$ cat src/rtl/rtermcal_pkg.sv
// Shared types and helpers for the RTERMCAL successive-approximation controller.
// Holds the FSM encoding, counter sizing, thermometer and saturation helpers.
package rtermcal_pkg;

  typedef enum logic [2:0] {
    StIdle,
    StNextCh,
    StSetup,
    StSettle,
    StSample,
    StDecide,
    StDone
  } state_e;

  localparam int unsigned SatLoCode = 0;

  // Bits needed for a counter spanning 0..n-1 (never narrower than one bit).
  function automatic int unsigned cnt_w(input int unsigned n);
    return (n <= 2) ? 1 : $clog2(n);
  endfunction

  function automatic logic therm_bit(input int unsigned code, input int unsigned idx);
    return code > idx;
  endfunction

  function automatic logic code_is_sat(input int unsigned code, input int unsigned w);
    return (code == SatLoCode) || (code == ((32'd1 << w) - 32'd1));
  endfunction

endpackage

$ cat src/rtl/rtermcal_therm_enc.sv
// Binary-to-thermometer encoder: code k drives bits [k-1:0] high.
module rtermcal_therm_enc
  import rtermcal_pkg::*;
#(
  parameter int unsigned CODE_W = 4
) (
  input  logic [CODE_W-1:0]      code_i,
  output logic [2**CODE_W-2:0]   therm_o
);

  always_comb begin
    therm_o = '0;
    for (int unsigned i = 0; i < 2**CODE_W - 1; i++) begin
      therm_o[i] = therm_bit(int'(code_i), i);
    end
  end

endmodule

$ cat src/rtl/rtermcal_sar_ctrl.sv
// Multi-channel termination trim calibration: per-channel SAR search with settle time
// and majority-voted comparator sampling, driving thermometer or binary trial codes.
module rtermcal_sar_ctrl
  import rtermcal_pkg::*;
#(
  parameter int unsigned       NUM_CH     = 2,
  parameter int unsigned       CODE_W     = 4,
  parameter logic [NUM_CH-1:0] CH_THERMO  = 2'b01,
  parameter int unsigned       SETTLE_CYC = 16,
  parameter int unsigned       NSAMP      = 3
) (
  input  logic                               CLK_I,
  input  logic                               RST_I,
  input  logic                               START_I,
  input  logic [NUM_CH-1:0]                  CH_EN_I,
  input  logic [NUM_CH-1:0]                  COMP_I,
  output logic [NUM_CH-1:0]                  MODE_O,
  output logic [NUM_CH*(2**CODE_W-1)-1:0]    DRV_O,
  output logic [NUM_CH*CODE_W-1:0]           CODE_O,
  output logic                               BUSY_O,
  output logic                               DONE_O,
  output logic [NUM_CH-1:0]                  SAT_O
);

  localparam int unsigned ThW   = 2**CODE_W - 1;
  localparam int unsigned ChW   = cnt_w(NUM_CH);
  localparam int unsigned CntW  = cnt_w((SETTLE_CYC > NSAMP) ? SETTLE_CYC : NSAMP);
  localparam int unsigned OnesW = cnt_w(NSAMP + 1);

  state_e                         state_q, state_d;
  logic [NUM_CH-1:0]              pend_q, pend_d;
  logic [ChW-1:0]                 ch_q, ch_d;
  logic [CODE_W-1:0]              work_q, work_d;
  logic [CODE_W-1:0]              bit_q, bit_d;
  logic [CntW-1:0]                cnt_q, cnt_d;
  logic [OnesW-1:0]               ones_q, ones_d;
  logic                           first_q, first_d;
  logic [NUM_CH-1:0][CODE_W-1:0]  drv_code_q, drv_code_d;
  logic [NUM_CH-1:0][CODE_W-1:0]  code_q, code_d;
  logic [NUM_CH-1:0]              sat_q, sat_d;

  logic                           sel_valid;
  logic [ChW-1:0]                 sel_ch;
  logic [CODE_W-1:0]              final_code;

  always_ff @(posedge CLK_I) begin
    if (RST_I) begin
      state_q    <= StIdle;
      pend_q     <= '0;
      ch_q       <= '0;
      work_q     <= '0;
      bit_q      <= '0;
      cnt_q      <= '0;
      ones_q     <= '0;
      first_q    <= 1'b0;
      drv_code_q <= '0;
      code_q     <= '0;
      sat_q      <= '0;
    end else begin
      state_q    <= state_d;
      pend_q     <= pend_d;
      ch_q       <= ch_d;
      work_q     <= work_d;
      bit_q      <= bit_d;
      cnt_q      <= cnt_d;
      ones_q     <= ones_d;
      first_q    <= first_d;
      drv_code_q <= drv_code_d;
      code_q     <= code_d;
      sat_q      <= sat_d;
    end
  end

  // Lowest-index pending channel wins.
  always_comb begin
    sel_valid = 1'b0;
    sel_ch    = '0;
    for (int i = NUM_CH - 1; i >= 0; i--) begin
      if (pend_q[i]) begin
        sel_valid = 1'b1;
        sel_ch    = ChW'(i);
      end
    end
  end

  always_comb begin
    state_d    = state_q;
    pend_d     = pend_q;
    ch_d       = ch_q;
    work_d     = work_q;
    bit_d      = bit_q;
    cnt_d      = cnt_q;
    ones_d     = ones_q;
    first_d    = first_q;
    drv_code_d = drv_code_q;
    code_d     = code_q;
    sat_d      = sat_q;
    final_code = work_q;

    unique case (state_q)
      StIdle: begin
        if (START_I) begin
          pend_d  = CH_EN_I;
          first_d = 1'b1;
          state_d = StNextCh;
        end
      end
      StNextCh: begin
        if (sel_valid) begin
          ch_d          = sel_ch;
          pend_d[sel_ch] = 1'b0;
          work_d        = '0;
          bit_d         = CODE_W'(1) << (CODE_W - 1);
          first_d       = 1'b0;
          state_d       = StSetup;
        end else if (first_q) begin
          // An empty mask still spends one selection cycle before finishing.
          first_d = 1'b0;
        end else begin
          state_d = StDone;
        end
      end
      StSetup: begin
        work_d           = work_q | bit_q;
        drv_code_d[ch_q] = work_q | bit_q;
        cnt_d            = '0;
        state_d          = StSettle;
      end
      StSettle: begin
        if (cnt_q == CntW'(SETTLE_CYC - 1)) begin
          cnt_d   = '0;
          ones_d  = '0;
          state_d = StSample;
        end else begin
          cnt_d = cnt_q + CntW'(1);
        end
      end
      StSample: begin
        ones_d = ones_q + OnesW'(COMP_I[ch_q]);
        if (cnt_q == CntW'(NSAMP - 1)) begin
          cnt_d   = '0;
          state_d = StDecide;
        end else begin
          cnt_d = cnt_q + CntW'(1);
        end
      end
      StDecide: begin
        // Majority says trimmed R is still too low: this bit overshoots.
        final_code = (ones_q > OnesW'(NSAMP / 2)) ? (work_q & ~bit_q) : work_q;
        work_d     = final_code;
        bit_d      = bit_q >> 1;
        ones_d     = '0;
        if (bit_q[0]) begin
          code_d[ch_q]     = final_code;
          sat_d[ch_q]      = code_is_sat(int'(final_code), CODE_W);
          drv_code_d[ch_q] = final_code;
          state_d          = StNextCh;
        end else begin
          state_d = StSetup;
        end
      end
      StDone: begin
        state_d = StIdle;
      end
      default: begin
        state_d = StIdle;
      end
    endcase
  end

  always_comb begin
    MODE_O = '0;
    if (state_q inside {StSetup, StSettle, StSample, StDecide}) begin
      MODE_O = NUM_CH'(1) << ch_q;
    end
  end

  assign BUSY_O = (state_q != StIdle) && (state_q != StDone);
  assign DONE_O = (state_q == StDone);
  assign SAT_O  = sat_q;

  for (genvar c = 0; c < NUM_CH; c++) begin : g_ch
    assign CODE_O[c*CODE_W +: CODE_W] = code_q[c];
    if (CH_THERMO[c]) begin : g_therm
      rtermcal_therm_enc #(
        .CODE_W (CODE_W)
      ) u_enc (
        .code_i  (drv_code_q[c]),
        .therm_o (DRV_O[c*ThW +: ThW])
      );
    end else begin : g_bin
      assign DRV_O[c*ThW +: ThW] = ThW'(drv_code_q[c]);
    end
  end

endmodule

$ cat config.mk
export PLATFORM = asap7
export DESIGN_NAME = rtermcal_sar_ctrl
export DESIGN_NICKNAME = d
export VERILOG_FILES = /design/src/rtl/rtermcal_pkg.sv /design/src/rtl/rtermcal_therm_enc.sv /design/src/rtl/rtermcal_sar_ctrl.sv
export SDC_FILE = /design/constraint.sdc
export NUM_CORES = 1
export LEC_CHECK = 0
export BUFFER_PORTS_ARGS = -buffer_cell BUFx2_ASAP7_75t_R
export CAP_MARGIN = 20
export CORE_MARGIN = 1
export CORE_UTILIZATION = 45
export CORNER = BC
export DETAILED_ROUTE_END_ITERATION = 8
export PLACE_DENSITY = 0.66
export SYNTH_ARGS = -nofsm -noshare
export SYNTH_HDL_FRONTEND = slang
export SYNTH_SLANG_ARGS = --single-unit
$ cat constraint.sdc
# times in ps, capacitances in fF
create_clock -name CLK_I -period 210 [get_ports CLK_I]
set_clock_uncertainty 20 [all_clocks]
set_input_delay 10.5 -clock CLK_I [delete_from_list [all_inputs] [get_ports CLK_I]]
set_output_delay 10.5 -clock CLK_I [all_outputs]
set_load 2 [all_outputs]
==> impl_metrics.json, run 1 <==
{
  "overflow": 0,
  "cpMostUsedCell": "BUFx3",
  "hold_slack_ps": -0.124,
  "syn_area_um2": 33.8,
  "clock.fmax_ghz": 4.79,
  "synth_comb_area_leader": "compound AO/OA/AOI/OAI gates",
  "clockPowerShare": 0.125,
  "cts_num_sinks": 39,
  "final_core_util": 0.548,
  "routedWlPerCell_um": 1.60,
  "synthAdderAreaFrac": 0,
  "grt_pass1_vias": 2321,
  "fin_tns_setup_ps": 0,
  "place.port_buffers": 39,
  "endpoint_kind": "output pin",
  "fp.dieH_um": 10.7,
  "ir_worst_vdd_uv": 5270,
  "status": "finished with violations",
  "maxSlewViolCount": 0,
  "h-tree-depth": 2,
  "whs_path_depth": 5,
  "die_x_um": 10.7,
  "cts-root-buf": "BUFx2",
  "ys_seq_elements": 39,
  "finalSetupViolCount": 0,
  "initial_core_util": 0.467,
  "grt_start_max_net_pins": 29,
  "nNetsFinal": 345,
  "power.internal_uw": 642,
  "core_area_um2": 72.3,
  "drive_above_1_share": 0.444,
  "critPathMaxFanout": 6,
  "ys.warnings.count": 1,
  "clkTransAtPathRegs_ps": 25,
  "p_per_area_nw_per_um2": 26800,
  "cts_buffers": 5,
  "critPathArrivalTime_ps": 178,
  "seqPwrFrac": 0.357,
  "antenna_cells": 0,
  "pwr-share-comb": 0.518,
  "tightest_slew_ps": 57.5,
  "vias_per_cell": 6.35,
  "p_leak_nw": 26.1,
  "synth-xor-area-share": 0,
  "cts_tree": "built",
  "synthSimpleGateAreaFrac": 0.230,
  "cp-start-kind": "register",
  "routed-via-count": 2539,
  "wl_um": 638,
  "slew-limit-headroom": 0.820,
  "switchingPower_uw": 419,
  "slowest_delay_ps": 45,
  "critPathRequiredTime_ps": 180,
  "regArea_um2": 11.4,
  "drtIter0Drc": 81,
  "ant_nets": 0,
  "syn_inst": 285,
  "final_hold_viol_count": 1,
  "crit_cells": 6,
  "die_area_um2": 114,
  "critPathKind": "reg2out",
  "rows": 31,
  "clock_path_buffers": 2,
  "dr.pass1.iters": 4,
  "slowest_stage": "DFFHQNx1",
  "grt_util_all_layers": 0.0701,
  "gp_congestion": 0.521,
  "syn_to_final_growth_pct": 17.3,
  "syn_avg_cell_area_um2": 0.119,
  "post-route-period-util": 0.995,
  "ios": 51,
  "dp_hpwl_um": 467,
  "cp_cell_sequence": "INVx1, BUFx3, OR3x1, INVx2, OA21x2, BUFx3",
  "critPathBufInv": 4,
  "multi_input_area_um2": 17.9,
  "rsz0062_at_grt": "yes",
  "synth_cell_types": 31,
  "swShare": 0.395,
  "clkLatencyLatePin_ps": 39,
  "cap_violations": 0,
  "hp-class": "in2reg",
  "seq_area_frac_synth": 0.336,
  "drc": 0,
  "grt_first_pass_wirelength_mm": 1.04,
  "worstRegToRegCells": 6,
  "violations": "negative hold slack",
  "crit_family": "buffers and inverters",
  "final.min_clock_period_ps": 209,
  "synth_compound_area_frac": 0.294,
  "fill_cells": 421
}
cell usage in the layout, fill, tap and decap left out:
| cell type | n |
|---|---|
| AO21x2 | 1 |
| OR2x2 | 7 |
| TIELOx1 | 11 |
| AO32x1 | 2 |
| OR5x1 | 2 |
| NOR2x1 | 10 |
| BUFx3 | 19 |
| OA222x2 | 2 |
| OR2x6 | 1 |
| OAI21x1 | 11 |
| OR4x1 | 3 |
| NAND2x2 | 2 |
| AOI21x1 | 9 |
| BUFx2 | 58 |
| OA21x2 | 10 |
| AO211x2 | 1 |
| INVx1 | 38 |
| OAI22x1 | 5 |
| OR3x1 | 7 |
| AND5x1 | 1 |
| AO221x1 | 1 |
| OA211x2 | 25 |
| AND4x1 | 4 |
| AOI211x1 | 3 |
| AO21x1 | 9 |
| INVx3 | 1 |
| NOR3x1 | 1 |
| AND2x2 | 17 |
| AND3x1 | 7 |
| BUFx6f | 3 |
| INVx2 | 1 |
| NAND2x1 | 23 |
| AOI22x1 | 2 |
| DFFHQNx1 | 39 |
| OA22x2 | 2 |
layer usage:
layer  track usage  wire length (um)
M7               0                 0
M6               0                 0
M5          0.0203                26
M4          0.0274                56
M3           0.136               304
M2           0.158               251
worst paths after layout:
kind	from	end	slack (ps)
max	state_q[1]	MODE_O[0]	1
min	RST_I	cnt_q[2]	-0.1
max reg2reg	state_q[1]	DRV_O[17]	3
min reg2reg	ones_q[0]	ones_q[0]	29
cell usage after synthesis:
cell      instances  area share
OR2x2             8       0.021
AO221x1           1      0.0043
NOR2x1           10       0.026
OR5x1             2      0.0069
AND2x2           17       0.044
OA21x2           10       0.030
OAI22x1           5       0.022
AOI21x1           9       0.031
OA222x2           2       0.010
AOI211x1          3       0.016
OA211x2          25       0.086
AND5x1            1      0.0035
OR4x1             3      0.0091
OAI21x1          11       0.038
BUFx2            32       0.069
INVx1            39       0.050
BUFx3             4       0.010
DFFHQNx1         39        0.34
NAND2x1          24       0.062
TIELOx1           1      0.0013
NOR3x1            1      0.0047
AO211x2           1      0.0069
BUFx6f            2      0.0086
AND3x1            7       0.018
AO32x1            2      0.0069
AOI22x1           2      0.0086
NAND2x2           1      0.0043
AO21x1           10       0.026
AND4x1            4       0.012
OR3x1             7       0.018
OA22x2            2      0.0086
registers in the layout, summed over array words and instances, names as in the netlist:
name        cells
first_q         1
bit_q           4
pend_q          2
ones_q          2
work_q          4
DRV_O           4
SAT_O           2
state_q         3
drv_code_q      4
CODE_O          8
ch_q            1
cnt_q           4
power by group through the flow:
stage / registers (mW) / logic (mW) / clock network [mW]
3_3_place_gp: 0.394 / 0.491 / 0
5_1_grt: 0.382 / 0.575 / 0.142
6_report: 0.379 / 0.550 / 0.132
3_5_place_dp: 0.394 / 0.491 / 0
2_1_floorplan: 0.381 / 0.425 / 0
4_1_cts: 0.379 / 0.538 / 0.134
repair_timing:
| item | 4_1_cts | 5_1_grt |
|---|---|---|
| pin swaps | 1 | 2 |
| resized for setup | 3 | 3 |
| endpoints found under the setup margin | 3 | 9 |
| hold endpoints to repair | 16 | 0 |
| setup buffers | 6 | 4 |
| hold buffers | 15 | 0 |
through the flow:
stage | total power, mW | std cells | area [um^2] | setup WS, ps
after floorplan | 0.805 | 295 | 34.2 | 9.93
after global placement | 0.884 | 369 | 37.0 | 12.2
after detailed placement | 0.885 | 369 | 37.0 | 9.60
after CTS | 1.05 | 397 | 39.3 | 0.110
after global routing | 1.10 | 400 | 39.6 | -5.67
final | 1.06 | 400 | 39.6 | 1.08
layout make-up:
| class | instances | share of cell area |
|---|---|---|
| inverter | 39 | 0.0434 |
| clock inverter | 1 | 0.00184 |
| clock buffer | 6 | 0.0110 |
| tie | 11 | 0.0121 |
| sequential | 39 | 0.287 |
| tap | 62 | 0.0456 |
| multi-input combinational | 168 | 0.451 |
| timing repair buffer | 74 | 0.149 |
kinds of logic after synthesis:
group,Yosys count
and+or+nand+nor,85
AOI/OAI and AO/OA,83
buffers and inverters,77
DFF,39
other,1
tightest hold or removal path, stage by stage:
cell and delay, ps:
BUFx2 10, BUFx2 11, BUFx2 14, NOR2x1 7, AO221x1 19
Power figures use the tool's default switching activity.
==> run 2: changes to the inputs <==
- BUFFER_PORTS_ARGS: -buffer_cell BUFx2_ASAP7_75t_R -> -buffer_cell BUFx4_ASAP7_75t_R
- MAX_ROUTING_LAYER: default -> M5
==> impl_metrics.json, run 2 (same netlist as run 1, synthesis figures left out) <==
{
  "rows": 31,
  "routed-wl-m3_um": 303,
  "post-route-period-util": 0.983,
  "cp-start-kind": "register",
  "fp.dieH_um": 10.7,
  "grt_util_all_layers": 0.0929,
  "die_area_um2": 114,
  "dr.pass1.iters": 4,
  "largest_reg_flops": 8,
  "grt_start_max_net_pins": 24,
  "clockPowerShare": 0.187,
  "gp_congestion": 0.527,
  "clock_path_buffers": 2,
  "final_cell_mix": "DFFHQNx1 (39), INVx1 (37), BUFx4 (36), BUFx3 (27), OA211x2 (25)",
  "die_x_um": 10.7,
  "routedWlPerCell_um": 1.57,
  "wl_um": 642,
  "p_per_area_nw_per_um2": 29200,
  "overflow": 0,
  "cap_violations": 0,
  "pwr-share-comb": 0.500,
  "status": "complete, no violations",
  "endpoint_kind": "register",
  "place.port_buffers": 39,
  "final_common_cell": "DFFHQNx1",
  "fin_total_pwr_mw": 1.24,
  "seqPwrFrac": 0.312,
  "critPathArrivalTime_ps": 220,
  "clkTransAtPathRegs_ps": 30,
  "h-tree-depth": 2,
  "drc": 0,
  "slew-limit-headroom": 0.790,
  "nNetsFinal": 354,
  "cts_tree": "built",
  "drive_above_1_share": 0.471,
  "maxSlewViolCount": 0,
  "antenna_cells": 0,
  "final.min_clock_period_ps": 206,
  "wl_m2_um": 246,
  "regToRegSetupSlack_ps": 4,
  "final_hold_viol_count": 0,
  "grt_first_pass_wirelength_mm": 1.06,
  "fill_cells": 440,
  "clock.fmax_ghz": 4.85,
  "pre_cts_ws_ps": 10.8,
  "swShare": 0.355,
  "setup_slack_ps": 3.62,
  "power.internal_uw": 799,
  "tightest_slew_ps": 67.3,
  "switchingPower_uw": 439,
  "ant_nets": 0,
  "grt_pass1_vias": 2358,
  "critPathMaxFanout": 4,
  "cts_buffers": 5,
  "rsz0062_at_grt": "yes",
  "vias_per_cell": 6.30,
  "hp-class": "in2reg",
  "cts-root-buf": "BUFx2",
  "ios": 51,
  "m4WireLength_um": 64,
  "clkLatencyLatePin_ps": 41,
  "critPathRequiredTime_ps": 223,
  "dp_hpwl_um": 466,
  "cts_num_sinks": 39,
  "drtIter0Drc": 87,
  "p_leak_nw": 29.5,
  "core_area_um2": 72.3,
  "routed-via-count": 2584,
  "ir_worst_vdd_uv": 6390,
  "finalSetupViolCount": 0,
  "initial_core_util": 0.467,
  "syn_to_final_growth_pct": 25.5,
  "critPathKind": "reg2reg"
}
==> run 2: worst max-delay path, cell delays in order, from the launching register on <==
cell	delay (ps)
DFFHQNx1	49
BUFx3	18
INVx1	8
BUFx3	16
OA211x2	27
AO21x2	22
OR2x2	18
AOI21x1	8
BUFx2	15
==> run 2: layer usage <==
layer / vias to the layer above / share of wire / global-route usage
M5: 0 / 0.044 / 0.0259
M4: 37 / 0.10 / 0.0281
M3: 136 / 0.47 / 0.139
M1: 1060 / - / -
M7: - / 0 / -
M6: 0 / 0 / -
M2: 1351 / 0.38 / 0.155
==> run 2: power groups by stage <==
stage,Combinational (mW),Clock [mW],Sequential [mW]
after global routing,0.645,0.241,0.390
after floorplan,0.425,0,0.381
final,0.619,0.232,0.387
after CTS,0.601,0.234,0.386
after global placement,0.524,0,0.397
after detailed placement,0.524,0,0.398
==> run 2: repair_timing <==
action / CTS / global route
resized for setup: 7 / 9
pin swaps: 5 / 3
setup buffers: 13 / 3
hold buffers: 14 / 0
hold endpoints to repair: 14 / 0
setup endpoints to repair: 3 / 13
==> run 2: final cells by class <==
| type | count | area [um^2] | share of cell area |
|---|---|---|---|
| Clock buffer | 8 | 1.11 | 0.0261 |
| Tie cell | 11 | 0.481 | 0.0113 |
| Inverter | 39 | 1.74 | 0.0409 |
| Tap cell | 62 | 1.81 | 0.0426 |
| Sequential cell | 39 | 11.4 | 0.268 |
| Multi-Input combinational cell | 168 | 18.0 | 0.425 |
| Timing Repair Buffer | 83 | 7.90 | 0.186 |
==> run 2: worst paths after layout <==
kind / startpoint / end / cells past startpoint
hold / removal: CH_EN_I[1] / pend_q[1] / 5
setup / recovery: state_q[0] / work_q[2] / 8
setup reg to reg: state_q[0] / work_q[2] / 8
hold reg to reg: work_q[3] / work_q[3] / 2
==> run 2: per-stage QoR <==
step / setup TNS [ps] / cell area (um^2) / instances / hold WS [ps] / util
CTS: 0 / 41.9 / 407 / 1.36 / 0.580
detailed placement: 0 / 38.4 / 372 / 11.8 / 0.531
floorplan: 0 / 34.2 / 295 / 4.61 / -
global placement: 0 / 38.4 / 372 / 11.4 / 0.531
finish: 0 / 42.4 / 410 / 2.30 / 0.586
global route: -1.75 / 42.4 / 410 / 1.24 / 0.586
==> run 3: changes to the inputs <==
- PLACE_DENSITY: 0.66 -> 0.69
- clock period: 210 -> 180 ps (I/O delays scaled with it)
==> impl_metrics.json, run 3 (same netlist as run 1, synthesis figures left out) <==
{
  "status": "finished with violations",
  "violations": "negative setup slack",
  "drive_above_1_share": 0.545,
  "die_area_um2": 114,
  "grt_first_pass_wirelength_mm": 1.14,
  "crit_start": "state_q[0]",
  "cts_tree": "built",
  "clkLatencyLatePin_ps": 41,
  "ios": 51,
  "nNetsFinal": 382,
  "final_hold_viol_count": 0,
  "h-tree-depth": 2,
  "vias_per_cell": 6.25,
  "overflow": 0,
  "rows": 31,
  "final_common_cell": "BUFx3",
  "gp_congestion": 0.557,
  "dp_hpwl_um": 482,
  "use_m3": 0.168,
  "hold_start": "COMP_I[0]",
  "final.min_clock_period_ps": 207,
  "wl_um": 713,
  "core_area_um2": 72.3,
  "placedCellCount": 388,
  "clock.fmax_ghz": 4.83,
  "die_x_um": 10.7,
  "busiest_layer": "M3",
  "grt_util_all_layers": 0.101,
  "endpoint_kind": "register",
  "clkTransAtPathRegs_ps": 30,
  "fill_cells": 365,
  "final_cell_mix": "BUFx3 (41), DFFHQNx1 (37), INVx1 (32), OA211x2 (25), BUFx6f (24)",
  "tightest_slew_ps": 53.4,
  "post-route-period-util": 1.15,
  "hp-class": "in2reg",
  "fin_tns_setup_ps": -764,
  "drtIter0Drc": 53,
  "slew-limit-headroom": 0.833,
  "setup_slack_ps": -27.0,
  "antenna_cells": 0,
  "cp-start-kind": "register",
  "ir_worst_vdd_uv": 8490,
  "syn_to_final_growth_pct": 38.3,
  "drc": 0,
  "rsz0062_at_grt": "yes",
  "critPathKind": "reg2reg",
  "grt_start_max_net_pins": 28,
  "place.port_buffers": 39,
  "dr.pass1.iters": 3,
  "routedWlPerCell_um": 1.63,
  "p_leak_nw": 36.1,
  "cts_buffers": 5,
  "largest_reg_flops": 8,
  "critPathMaxFanout": 7,
  "cts-root-buf": "BUFx2",
  "critPathArrivalTime_ps": 221,
  "r2r-start": "state_q[0]",
  "fp.dieH_um": 10.7,
  "ant_nets": 0,
  "finalSetupViolCount": 48,
  "grt_use_m2": 0.156,
  "routed-via-count": 2739,
  "grt_use_m4": 0.0292,
  "maxSlewViolCount": 0,
  "clock_path_buffers": 2,
  "grt_pass1_vias": 2616,
  "p_per_area_nw_per_um2": 34400,
  "critPathRequiredTime_ps": 194,
  "stdcell_count": 438,
  "initial_core_util": 0.467,
  "cts_num_sinks": 39,
  "cap_violations": 0,
  "hold_slack_ps": 2.80
}
[run 3: timing repair]
action,4_1_cts,5_1_grt
pin swaps,22,22
hold buffers,13,0
resized for setup,37,31
endpoints found under the hold margin,16,0
gates cloned,0,1
endpoints found under the setup margin,40,56
setup buffers,24,8
[run 3: where the power goes]
group / switching, mW / internal, mW / total [mW]
Combinational: 0.422 / 0.542 / 0.964
Clock: 0.122 / 0.0835 / 0.206
Sequential: 0.0418 / 0.396 / 0.437
[run 3: final timing paths]
| check | slack (ps) | cells after the start | endpoint |
|---|---|---|---|
| worst max-delay path | -27 | 6 | drv_code_q[3] |
| worst min-delay path | 3 | 6 | ones_q[1] |
| worst max register to register | -27 | 6 | drv_code_q[3] |
| worst min register to register | 27 | 2 | work_q[3] |
[run 3: critical path: stages, from the launching register on]
cell and delay, ps:
DFFHQNx2 49, BUFx6f 17, BUFx6f 14, OR4x2 36
AO21x2 30, NAND2x1 12, OA211x2 20
[run 3: area by class of cell]
class	instances	area, um^2	area share
Clock buffer	6	0.598	0.0128
Clock inverter	2	0.175	0.00374
Inverter	39	1.87	0.0399
Multi-Input combinational cell	169	19.0	0.405
Sequential cell	39	11.4	0.244
Tap cell	62	1.81	0.0387
Tie cell	11	0.481	0.0103
Timing Repair Buffer	110	11.5	0.245
[run 3: through the flow]
stage / instance area [um^2] / setup WS [ps] / util / power [mW]
6_report: 46.7 / -27.0 / 0.646 / 1.61
5_1_grt: 46.7 / -32.6 / 0.646 / 1.66
4_1_cts: 45.1 / -29.3 / 0.624 / 1.52
3_5_place_dp: 40.0 / -13.1 / 0.554 / 1.14
3_3_place_gp: 40.0 / -11.0 / 0.554 / 1.14
2_1_floorplan: 34.6 / -9.77 / - / 0.956
[run 3: layer usage]
| metal | wire length, um | vias to the layer above |
|---|---|---|
| M1 | - | 1116 |
| M2 | 267 | 1464 |
| M3 | 371 | 124 |
| M4 | 50 | 35 |
| M5 | 24 | 0 |
| M6 | 0 | 0 |
| M7 | 0 | - |
